[src/rtl/anti_theft_ctrl_nch.sv]
// N-door vehicle anti-theft controller with integrated interval timer, per-door
// trigger delay, consecutive-alarm counting and latched lockout siren.
// Optional build macro PANIC_INPUT_EN adds a panic input that forces ALARM.
module anti_theft_ctrl_nch #(
  parameter int                 N_DOORS     = 4,
  parameter logic [N_DOORS-1:0] DRIVER_MASK = 4'b0001,
  parameter int                 TW          = 32,
  parameter int                 T_ARM       = 8,
  parameter int                 T_DRIVER    = 4,
  parameter int                 T_PASS      = 6,
  parameter int                 T_ALARM     = 10,
  parameter int                 BLINK_HALF  = 25000000,
  parameter int                 MAX_ALARMS  = 2,
  localparam int                FD_W        = (N_DOORS > 1) ? $clog2(N_DOORS) : 1,
  localparam int                CNT_W       = $clog2(MAX_ALARMS + 1)
) (
  input  logic               clk,
  input  logic               reset,
  input  logic               ignition,
`ifdef PANIC_INPUT_EN
  input  logic               panic,
`endif
  input  logic [N_DOORS-1:0] doors,
  output logic               led,
  output logic               siren,
  output logic [2:0]         state_o,
  output logic [FD_W-1:0]    first_door,
  output logic [CNT_W-1:0]   alarm_cnt
);

  typedef enum logic [2:0] {
    ARMED      = 3'd0,
    TRIG       = 3'd1,
    ALARM      = 3'd2,
    DISARMED   = 3'd3,
    WAIT_CLOSE = 3'd4,
    ARM_DELAY  = 3'd5,
    LOCKOUT    = 3'd6
  } state_t;

  localparam logic [TW-1:0]    LD_ARM    = TW'(T_ARM - 1);
  localparam logic [TW-1:0]    LD_DRIVER = TW'(T_DRIVER - 1);
  localparam logic [TW-1:0]    LD_PASS   = TW'(T_PASS - 1);
  localparam logic [TW-1:0]    LD_ALARM  = TW'(T_ALARM - 1);
  localparam logic [TW-1:0]    BLINK_TOP = TW'(BLINK_HALF - 1);
  localparam logic [CNT_W-1:0] CNT_MAX   = CNT_W'(MAX_ALARMS);

  state_t            state, state_nxt;
  logic [TW-1:0]     timer, timer_nxt;
  logic [TW-1:0]     blink_cnt, blink_cnt_nxt;
  logic              phase, phase_nxt;
  logic [FD_W-1:0]   first_door_nxt;
  logic [CNT_W-1:0]  alarm_cnt_nxt;
  logic              led_nxt, siren_nxt;
  logic [FD_W-1:0]   low_idx;
  logic              any_door;
  logic              expired;

  assign any_door = |doors;
  assign expired  = (timer == '0);
  assign state_o  = state;

  // Lowest-index open door: scanning downward lets the smallest index win.
  always_comb begin
    low_idx = '0;
    for (int i = N_DOORS - 1; i >= 0; i--) begin
      if (doors[i]) low_idx = FD_W'(i);
    end
  end

  always_comb begin
    // NOTE: every variable gets a default before the case so no path can infer a latch.
    state_nxt      = state;
    timer_nxt      = expired ? timer : timer - TW'(1);
    blink_cnt_nxt  = '0;
    phase_nxt      = 1'b0;
    first_door_nxt = first_door;
    alarm_cnt_nxt  = alarm_cnt;

    unique case (state)
      ARMED: begin
        if (ignition) begin
          state_nxt = DISARMED;
        end else if (any_door) begin
          state_nxt      = TRIG;
          first_door_nxt = low_idx;
          timer_nxt      = DRIVER_MASK[low_idx] ? LD_DRIVER : LD_PASS;
        end else if (blink_cnt == BLINK_TOP) begin
          phase_nxt = ~phase;
        end else begin
          blink_cnt_nxt = blink_cnt + TW'(1);
          phase_nxt     = phase;
        end
      end
      TRIG: begin
        if (ignition) begin
          state_nxt = DISARMED;
        end else if (!any_door) begin
          state_nxt = ARMED;
        end else if (expired) begin
          state_nxt     = ALARM;
          timer_nxt     = LD_ALARM;
          alarm_cnt_nxt = (alarm_cnt == CNT_MAX) ? alarm_cnt : alarm_cnt + CNT_W'(1);
        end
      end
      ALARM: begin
        if (ignition) begin
          state_nxt = DISARMED;
        end else if (expired) begin
          state_nxt = (alarm_cnt == CNT_MAX) ? LOCKOUT : ARMED;
        end
      end
      LOCKOUT: begin
        if (ignition) state_nxt = DISARMED;
      end
      DISARMED: begin
        if (!ignition) begin
          if (any_door) begin
            state_nxt = WAIT_CLOSE;
          end else begin
            state_nxt = ARM_DELAY;
            timer_nxt = LD_ARM;
          end
        end
      end
      WAIT_CLOSE: begin
        if (ignition) begin
          state_nxt = DISARMED;
        end else if (!any_door) begin
          state_nxt = ARM_DELAY;
          timer_nxt = LD_ARM;
        end
      end
      ARM_DELAY: begin
        if (ignition) begin
          state_nxt = DISARMED;
        end else if (any_door) begin
          state_nxt = WAIT_CLOSE;
        end else if (expired) begin
          state_nxt = ARMED;
        end
      end
      default: begin
        state_nxt = ARMED;
      end
    endcase

`ifdef PANIC_INPUT_EN
    // Panic outranks doors and expiry but never ignition; the count is left alone.
    if (panic && !ignition && state != DISARMED && state != LOCKOUT) begin
      state_nxt      = ALARM;
      timer_nxt      = LD_ALARM;
      alarm_cnt_nxt  = alarm_cnt;
      first_door_nxt = first_door;
      blink_cnt_nxt  = '0;
      phase_nxt      = 1'b0;
    end
`endif

    if (state_nxt == DISARMED) alarm_cnt_nxt = '0;
  end

  // Outputs are decoded from the next state so they switch with the state register.
  always_comb begin
    led_nxt   = 1'b0;
    siren_nxt = 1'b0;
    unique case (state_nxt)
      ARMED:                 led_nxt = phase_nxt;
      TRIG, ARM_DELAY:       led_nxt = 1'b1;
      ALARM, LOCKOUT: begin
        led_nxt   = 1'b1;
        siren_nxt = 1'b1;
      end
      default: begin
        led_nxt   = 1'b0;
        siren_nxt = 1'b0;
      end
    endcase
  end

  always_ff @(posedge clk or posedge reset) begin
    if (reset) begin
      state      <= ARMED;
      timer      <= '0;
      blink_cnt  <= '0;
      phase      <= 1'b0;
      first_door <= '0;
      alarm_cnt  <= '0;
      led        <= 1'b0;
      siren      <= 1'b0;
    end else begin
      // NOTE: non-blocking assignments so every register samples pre-edge values.
      state      <= state_nxt;
      timer      <= timer_nxt;
      blink_cnt  <= blink_cnt_nxt;
      phase      <= phase_nxt;
      first_door <= first_door_nxt;
      alarm_cnt  <= alarm_cnt_nxt;
      led        <= led_nxt;
      siren      <= siren_nxt;
    end
  end

endmodule
[config.mk]
export PLATFORM = ihp-sg13g2
export DESIGN_NAME = anti_theft_ctrl_nch
export DESIGN_NICKNAME = d
export VERILOG_FILES = /design/src/rtl/anti_theft_ctrl_nch.sv
export SDC_FILE = /design/constraint.sdc
export NUM_CORES = 1
export LEC_CHECK = 0
export ABC_AREA = 0
export BUFFER_PORTS_ARGS = -buffer_cell sg13g2_buf_4
export CORE_AREA = 20 20 154 117
export CTS_CLUSTER_SIZE = 7
export DETAILED_ROUTE_END_ITERATION = 12
export DIE_AREA = 0 0 174 137
export GPL_TIMING_DRIVEN = 0
export HOLD_SLACK_MARGIN = 0.08
export PLACE_DENSITY_LB_ADDON = 0.1
export SLEW_MARGIN = 20
export SYNTH_ARGS = -nofsm -noshare
export SYNTH_HDL_FRONTEND = slang
export SYNTH_SLANG_ARGS = --single-unit
[constraint.sdc]
create_clock -name clk -period 3.6 [get_ports clk]
set_input_delay 0.9 -clock clk [delete_from_list [all_inputs] [get_ports clk]]
set_output_delay 0.9 -clock clk [all_outputs]
set_load 0.01 [all_outputs]
==> impl_metrics.env, run 1 <==
export IMPL_ys_warn_count=1
export IMPL_final_hold_violation_count=0
export IMPL_wl_per_cell_um=23.6
export IMPL_grt_overflow=0
export IMPL_clkSinkCount=74
export IMPL_critPathCaptureType="flip-flop"
export IMPL_final_cell_mix="dfrbpq_1, nor2_1, buf_1"
export IMPL_dp_hpwl_um=7820
export IMPL_die_y_um=137
export IMPL_wl_um=10600
export IMPL_avgSynthCellArea_um2=17.6
export IMPL_io_pins=16
export IMPL_ys_seq_area_share_pct=53.4
export IMPL_rrSetupSlack_ns=1.45
export IMPL_fin_worst_skew_ns=0.00848
export IMPL_rsz0062_at_grt="false"
export IMPL_multi_input_area_um2=2940
export IMPL_core_um2=12100
export IMPL_p_leak_nw=323
export IMPL_clock_latency_ns=0.34
export IMPL_ant_nets=0
export IMPL_max_freq_ghz=0.449
export IMPL_status="finished, violations left"
export IMPL_grt_antenna_before_repair=0
export IMPL_power_per_cell_area_nw_per_um2=320
export IMPL_postCtsSetupRepairBufs=0
export IMPL_total_power_mw=2.44
export IMPL_clkTransAtPathRegs_ns=0.04
export IMPL_yosysTopAreaCell="dfrbpq_1"
export IMPL_die_w_um=174
export IMPL_drcViolationCount=0
export IMPL_grt_pass1_vias=3046
export IMPL_syn_instance_count=387
export IMPL_mostFrequentLayoutCell="dfrbpq_1"
export IMPL_drive_gt1_share_pct=9.58
export IMPL_setup_viol_count_final=0
export IMPL_via_per_inst=6.42
export IMPL_gp_congestion=0.490
export IMPL_area_growth_pct=12.0
export IMPL_start_util_pct=56.1
export IMPL_rows=24
export IMPL_tightest_slew_ns=0.398
export IMPL_violations="fanout limit"
export IMPL_fin_nets=452
export IMPL_netlist_area_um2=6790
export IMPL_crit_type="in2reg"
export IMPL_cts_resized_gates=0
export IMPL_cpPeakStageDelay_ns=0.32
export IMPL_root_buffer="buf_4"
export IMPL_drv_fanout=1
export IMPL_final_fill_count=596
export IMPL_drt_iter0_drc=142
export IMPL_grt_max_degree=17
export IMPL_hp_class="reg2reg"
export IMPL_metal2Wirelength_um=5080
export IMPL_cp_max_fo=8
export IMPL_dr_wl_metal3_um=5410
export IMPL_synth_top_area_share_pct=53.4
export IMPL_drtPass1Iterations=4
export IMPL_syn_nets=394
export IMPL_antennaDiodeCount=0
export IMPL_ys_seq_elements=74
export IMPL_cts_tree="done"
export IMPL_htree_levels=4
export IMPL_dr_wl_metal4_um=93
export IMPL_slew_viol_final=0
export IMPL_grt_pass1_wl_um=17600
export IMPL_track_usage_pct=6.26
export IMPL_worst_endpoint_arrival_ns=2.44
export IMPL_hold_buffers=0
export IMPL_period_needed_ns=2.23
export IMPL_synth_top_cells_by_area="dfrbpq_1, nor2_1, xnor2_1"
export IMPL_place_port_buffers=15
export IMPL_numCtsBuffers=17
export IMPL_path_cells="buf_4 > nor4_2 > xnor2_1 > a21oi_1 > nor2_1 > or2_1 > buf_2 > buf_1 > buf_2 > buf_1 > nor2_1"
export IMPL_vias=2881
export IMPL_cap_violations=0
export IMPL_taps=0
export IMPL_ir_drop_mv=9.28
export IMPL_ys_types=31
export IMPL_seq_area_um2=3630
export IMPL_required_ns=3.81
export IMPL_period_share_pct=61.9
export IMPL_cp_slowest_cell="nor4_2"
export IMPL_dieArea_um2=23800
export IMPL_max_slew_margin_rel_pct=84.1
export IMPL_tns_ns=0
export IMPL_top_layer_used="Metal4"
export IMPL_worst_setup_path_start_kind="input pin"
export IMPL_clock_path_buffers=2
-- layout make-up --
class                   instances  share of cell area (%)
plain buffers                  17                    2.10
multi-input cells             284                    38.7
clock buffers                  17                    5.15
flip-flops and latches         74                    47.6
repair buffers                 39                    5.15
clock inverters                 6                   0.429
inverters                      12                   0.858
-- routing by layer --
metal / up-vias / global-route usage, %
Metal1: 1502 / -
Metal2: 1352 / 13.4
Metal3: 27 / 11.7
Metal4: 0 / 0
Metal5: - / 0
-- worst paths after layout --
path,start,to,cells past startpoint
min in group asynchronous,reset,timer[30]$_DFF_PP0_,3
max,doors[1],timer[29]$_DFF_PP0_,11
max in group asynchronous,reset,timer[2]$_DFF_PP0_,5
max reg2reg,timer[0]$_DFF_PP0_,timer[29]$_DFF_PP0_,13
min,first_door[1]$_DFFE_PP0P_,first_door[1]$_DFFE_PP0P_,2
min reg2reg,first_door[1]$_DFFE_PP0P_,first_door[1]$_DFFE_PP0P_,2
-- state kept, by name (all words and copies together), names as in the netlist --
| register | count |
|---|---|
| blink_cnt | 32 |
| timer | 32 |
| state_o | 3 |
| alarm_cnt | 2 |
| first_door | 2 |
| led | 1 |
| phase | 1 |
| siren | 1 |
-- cells in the mapped netlist (all sizes together) --
library cell and count:
nand2 16, a22oi 4, a21o 4, a21oi 16
buf 17, or4 3, o21ai 15, nor4 16
xnor2 27, nor3 12, and4 5, mux2 2
nand2b 3, and2 6, nand3b 1, nor2 71
xor2 25, dfrbpq 74, inv 12, or2 10
or3 5, nor2b 9, a221oi 3, and3 4
nand4 14, nand3 13
-- cells by family (layout without fill, tap and decap cells) --
logic type / after synthesis / in the layout / share of synthesized area, %
compound gates: 42 / 42 / 6.17
xor+xnor: 52 / 52 / 11.1
buf+inv: 29 / 91 / 3.31
flops: 74 / 74 / 53.4
mux: 2 / 2 / 0.534
simple gates: 188 / 188 / 25.5
-- stage by stage --
step | hold slack [ns] | std cells | instance area (µm²) | util [%] | setup slack, ns
floorplan | 0.265 | 387 | 6790 | - | 1.20
global placement | 0.278 | 402 | 7010 | 57.9 | 0.656
detailed placement | 0.282 | 426 | 7190 | 59.4 | 1.04
CTS | 0.293 | 449 | 7610 | 62.9 | 1.38
global route | 0.300 | 449 | 7610 | 62.9 | 1.25
finish | 0.294 | 449 | 7610 | 62.9 | 1.37
-- power by group --
group / switching [mW] / internal, mW
clock network: 0.223 / 0.340
registers: 0.0875 / 1.35
logic: 0.228 / 0.210
-- worst max-delay path: cells and delay by family --
| kind | cells | cell delay (ns) |
|---|---|---|
| buf+inv | 5 | 0.66 |
| compound gates | 1 | 0.13 |
| xor+xnor | 1 | 0.16 |
| simple gates | 4 | 0.59 |
Note: power is estimated with default switching activity, not from simulation.
==> run 2, diff against run 1 <==
==> constraint.sdc (replaced) <==
create_clock -name clk -period 2.2 [get_ports clk]
set_input_delay 0.55 -clock clk [delete_from_list [all_inputs] [get_ports clk]]
set_output_delay 0.55 -clock clk [all_outputs]
set_load 0.01 [all_outputs]
==> impl_metrics.env, run 2 (synthesis gave the netlist of run 1 again) <==
export IMPL_status="finished, violations left"
export IMPL_violations="fanout limit"
export IMPL_drtPass1Iterations=4
export IMPL_start_util_pct=56.1
export IMPL_critPathCaptureType="flip-flop"
export IMPL_slew_viol_final=0
export IMPL_grt_max_degree=17
export IMPL_max_slew_margin_rel_pct=84.2
export IMPL_rows=24
export IMPL_fin_hold_ws_ns=0.294
export IMPL_p_leak_nw=322
export IMPL_mostFrequentLayoutCell="dfrbpq_1"
export IMPL_worst_setup_path_start_kind="flip-flop"
export IMPL_period_needed_ns=2.08
export IMPL_fin_worst_skew_ns=0.00784
export IMPL_area_growth_pct=12.1
export IMPL_clkTransAtPathRegs_ns=0.04
export IMPL_drv_fanout=1
export IMPL_wl_per_cell_um=23.6
export IMPL_dieArea_um2=23800
export IMPL_setup_ws_ns=0.119
export IMPL_total_power_mw=3.99
export IMPL_dp_slack_ns=-0.0142
export IMPL_hp_class="reg2reg"
export IMPL_cp_max_fo=8
export IMPL_cts_tree="done"
export IMPL_die_y_um=137
export IMPL_worst_endpoint_arrival_ns=2.30
export IMPL_io_pins=16
export IMPL_fin_nets=452
export IMPL_final_hold_violation_count=0
export IMPL_clock_latency_ns=0.34
export IMPL_antennaDiodeCount=0
export IMPL_grt_antenna_before_repair=0
export IMPL_drive_gt1_share_pct=10.0
export IMPL_max_freq_ghz=0.480
export IMPL_tns_ns=0
export IMPL_die_w_um=174
export IMPL_dp_hpwl_um=7820
export IMPL_drcViolationCount=0
export IMPL_rsz0062_at_grt="false"
export IMPL_root_buffer="buf_4"
export IMPL_tightest_slew_ns=0.396
export IMPL_period_share_pct=94.6
export IMPL_taps=0
export IMPL_wl_um=10600
export IMPL_final_cell_mix="dfrbpq_1, nor2_1, buf_1"
export IMPL_power_per_cell_area_nw_per_um2=524
export IMPL_vias=2884
export IMPL_gp_congestion=0.490
export IMPL_clock_path_buffers=2
export IMPL_track_usage_pct=6.26
export IMPL_grt_overflow=0
export IMPL_htree_levels=4
export IMPL_grt_pass1_vias=3046
export IMPL_via_per_inst=6.42
export IMPL_grt_pass1_wl_um=17600
export IMPL_required_ns=2.41
export IMPL_core_um2=12100
export IMPL_cap_violations=0
export IMPL_crit_type="reg2reg"
export IMPL_ir_drop_mv=14.6
export IMPL_postCtsSetupRepairBufs=0
export IMPL_cts_resized_gates=0
export IMPL_setup_viol_count_final=0
export IMPL_drt_iter0_drc=148
export IMPL_clkSinkCount=74
export IMPL_ant_nets=0
export IMPL_place_port_buffers=15
export IMPL_hold_buffers=0
export IMPL_numCtsBuffers=17
[run 2: cell types whose count changed in the layout (fill, tap and decap cells not counted)]
cell	delta
buf_1	-2
buf_2	+2
[run 2: worst max-delay path, stage by stage, from the launching register on]
cell      delay [ns]
dfrbpq_1        0.21
or4_1           0.22
buf_4           0.09
or3_1           0.15
buf_4           0.08
buf_1           0.15
nor3_2          0.17
and2_1          0.19
or2_1           0.10
buf_2           0.09
buf_1           0.18
buf_2           0.14
buf_2           0.13
nor2_1          0.06
[run 2: layer usage]
metal | GRT usage [%] | share of wire [%] | routed length, µm | vias to the layer above
Metal1 | - | - | - | 1501
Metal2 | 13.4 | 48 | 5120 | 1356
Metal3 | 11.7 | 51 | 5390 | 27
Metal4 | 0 | 0.88 | 93 | 0
Metal5 | 0 | 0 | 0 | -
[run 2: layout make-up]
class	count	area [µm²]
fill	598	4490
sequential	74	3630
multi-input combinational	284	2940
timing repair buffer	39	396
clock buffer	17	392
buffer	17	160
inverter	12	65.3
clock inverter	6	32.7
[run 2: final timing paths]
kind,from,end,slack (ns),cells after the start
worst max-delay path,timer[0]$_DFF_PP0_,timer[29]$_DFF_PP0_,0.12,13
worst max register to register,timer[0]$_DFF_PP0_,timer[29]$_DFF_PP0_,0.12,13
max in group asynchronous,reset,timer[2]$_DFF_PP0_,1.05,5
worst min register to register,first_door[1]$_DFFE_PP0P_,first_door[1]$_DFFE_PP0P_,0.29,2
worst min-delay path,first_door[1]$_DFFE_PP0P_,first_door[1]$_DFFE_PP0P_,0.29,2
min in group asynchronous,reset,timer[30]$_DFF_PP0_,0.57,3
[run 2: metrics by stage]
stage,instance area (µm²),instances,util (%)
4_1_cts,7610,449,62.9
3_3_place_gp,7010,402,57.9
6_report,7610,449,62.9
2_1_floorplan,6790,387,-
3_5_place_dp,7190,426,59.4
5_1_grt,7610,449,62.9
[run 2: report_power, final]
part | switching (mW) | internal, mW
Sequential | 0.143 | 2.21
Combinational | 0.373 | 0.345
Clock | 0.365 | 0.556
==> run 3, diff against run 2 <==
--- a/config.mk
+++ b/config.mk
@@ -13,7 +13,7 @@
 export DIE_AREA = 0 0 174 137
 export GPL_TIMING_DRIVEN = 0
 export HOLD_SLACK_MARGIN = 0.08
-export PLACE_DENSITY_LB_ADDON = 0.1
+export PLACE_DENSITY = 0.79
 export SLEW_MARGIN = 20
 export SYNTH_ARGS = -nofsm -noshare
 export SYNTH_HDL_FRONTEND = slang
==> impl_metrics.env, run 3 (synthesis gave the netlist of run 1 again) <==
export IMPL_status="finished, violations left"
export IMPL_violations="fanout limit"
export IMPL_grt_overflow=0
export IMPL_via_per_inst=6.49
export IMPL_clkSinkCount=74
export IMPL_cp_max_fo=8
export IMPL_dieArea_um2=23800
export IMPL_worst_setup_path_start_kind="flip-flop"
export IMPL_place_area_um2=7190
export IMPL_drcViolationCount=0
export IMPL_hp_class="reg2reg"
export IMPL_max_freq_ghz=0.483
export IMPL_postCtsSetupRepairBufs=0
export IMPL_hold_buffers=0
export IMPL_gp_congestion=0.485
export IMPL_rrSetupSlack_ns=0.13
export IMPL_p_leak_nw=328
export IMPL_final_hold_violation_count=0
export IMPL_drive_gt1_share_pct=10.0
export IMPL_drv_fanout=1
export IMPL_crit_top_cell="buf_2"
export IMPL_cp_slowest_cell="or4_1"
export IMPL_clkTransAtPathRegs_ns=0.03
export IMPL_vias=2914
export IMPL_grt_max_degree=17
export IMPL_rows=24
export IMPL_grt_pass1_vias=2899
export IMPL_root_buffer="buf_4"
export IMPL_die_w_um=174
export IMPL_worstReg2RegEnd="timer[14]$_DFF_PP0_"
export IMPL_taps=0
export IMPL_clock_latency_ns=0.33
export IMPL_clock_path_buffers=2
export IMPL_worst_r2r_startpoint="timer[0]$_DFF_PP0_"
export IMPL_place_port_buffers=15
export IMPL_wl_um=10800
export IMPL_multi_input_area_um2=2940
export IMPL_reg2reg_depth=13
export IMPL_hold_path_startpoint="timer[31]$_DFF_PP0_"
export IMPL_total_power_mw=3.99
export IMPL_path_cells="or4_1 > buf_4 > or3_1 > buf_4 > buf_1 > nor3_2 > and2_1 > or2_1 > buf_2 > buf_1 > buf_2 > buf_2 > nor2_1"
export IMPL_ir_drop_mv=3.23
export IMPL_seq_area_um2=3630
export IMPL_cpPeakStageDelay_ns=0.22
export IMPL_tightest_slew_ns=0.353
export IMPL_core_um2=12100
export IMPL_htree_levels=4
export IMPL_grt_antenna_before_repair=0
export IMPL_drt_iter0_drc=203
export IMPL_dp_hpwl_um=8060
export IMPL_dr_wl_metal4_um=333
export IMPL_metal2Wirelength_um=5460
export IMPL_power_per_cell_area_nw_per_um2=524
export IMPL_fin_worst_skew_ns=0.00498
export IMPL_numCtsBuffers=17
export IMPL_final_area_um2=7610
export IMPL_hold_depth=2
export IMPL_max_slew_margin_rel_pct=85.9
export IMPL_setup_viol_count_final=0
export IMPL_die_y_um=137
export IMPL_worst_endpoint_arrival_ns=2.28
export IMPL_track_usage_pct=6.34
export IMPL_final_cell_mix="dfrbpq_1, nor2_1, buf_1"
export IMPL_antennaDiodeCount=0
export IMPL_slew_viol_final=0
export IMPL_period_share_pct=94.1
export IMPL_period_needed_ns=2.07
export IMPL_mostFrequentLayoutCell="dfrbpq_1"
export IMPL_drtPass1Iterations=4
export IMPL_cts_tree="done"
export IMPL_layoutNonFillerInstCount=449
export IMPL_io_pins=16
export IMPL_start_util_pct=56.1
export IMPL_crit_type="reg2reg"
export IMPL_ant_nets=0
export IMPL_fin_nets=452
export IMPL_critPathCaptureType="flip-flop"
export IMPL_required_ns=2.41
export IMPL_min_to="timer[31]$_DFF_PP0_"
export IMPL_final_fill_count=572
export IMPL_grt_pass1_wl_um=17700
export IMPL_fin_hold_ws_ns=0.287
export IMPL_rsz0062_at_grt="false"
export IMPL_dpl_cell_count=426
export IMPL_wl_per_cell_um=24.1
export IMPL_area_growth_pct=12.1
export IMPL_cap_violations=0
export IMPL_dr_wl_metal3_um=5000
-- run 3: worst max-delay path: cells and delay by family, from the launching register on --
kind / cells / cell delay (ns)
simple gates: 6 / 0.90
flops: 1 / 0.21
buf+inv: 7 / 0.86
-- run 3: stage by stage --
| step | util [%] | worst slack (ns) | setup TNS, ns |
|---|---|---|---|
| 2_1_floorplan | - | 0.154 | 0 |
| 3_3_place_gp | 57.9 | -0.332 | -24.03 |
| 3_5_place_dp | 59.4 | 0.0344 | 0 |
| 4_1_cts | 62.9 | 0.0784 | 0 |
| 5_1_grt | 62.9 | 0.0246 | 0 |
| 6_report | 62.9 | 0.129 | 0 |
-- run 3: timing repair --
item / CTS / global route
resized for setup: 0 / 2
hold endpoints to repair: 0 / 0
setup endpoints to repair: 0 / 16
-- run 3: worst max path at each step --
stage | slack (ns) | startpoint | cells past startpoint | to
2_1_floorplan | 0.15 | reset | 1 | alarm_cnt[0]$_DFFE_PP0P_
3_3_place_gp | -0.33 | reset | 2 | timer[11]$_DFF_PP0_
5_1_grt | 0.02 | timer[0]$_DFF_PP0_ | 13 | timer[26]$_DFF_PP0_
4_1_cts | 0.08 | timer[0]$_DFF_PP0_ | 13 | timer[14]$_DFF_PP0_
6_report | 0.13 | timer[0]$_DFF_PP0_ | 13 | timer[14]$_DFF_PP0_
3_5_place_dp | 0.03 | doors[0] | 11 | timer[14]$_DFF_PP0_
-- run 3: metal layers --
metal / GRT usage [%] / part of all wire (%) / vias to the layer above
Metal3: 10.4 / 46 / 82
Metal5: 0 / 0.037 / -
Metal2: 15.4 / 51 / 1325
Metal1: - / - / 1505
Metal4: 0 / 3.1 / 2
-- run 3: area by class of cell --
cell class,count,area share [%]
Multi-Input combinational cell,284,38.7
Sequential cell,74,47.6
Clock buffer,17,5.15
Inverter,12,0.858
Buffer,17,2.10
Clock inverter,6,0.429
Timing Repair Buffer,39,5.20
-- run 3: power by group --
part | total (mW) | switching (mW) | internal, mW
combinational | 0.720 | 0.375 | 0.345
sequential | 2.36 | 0.147 | 2.21
clock | 0.914 | 0.358 | 0.555
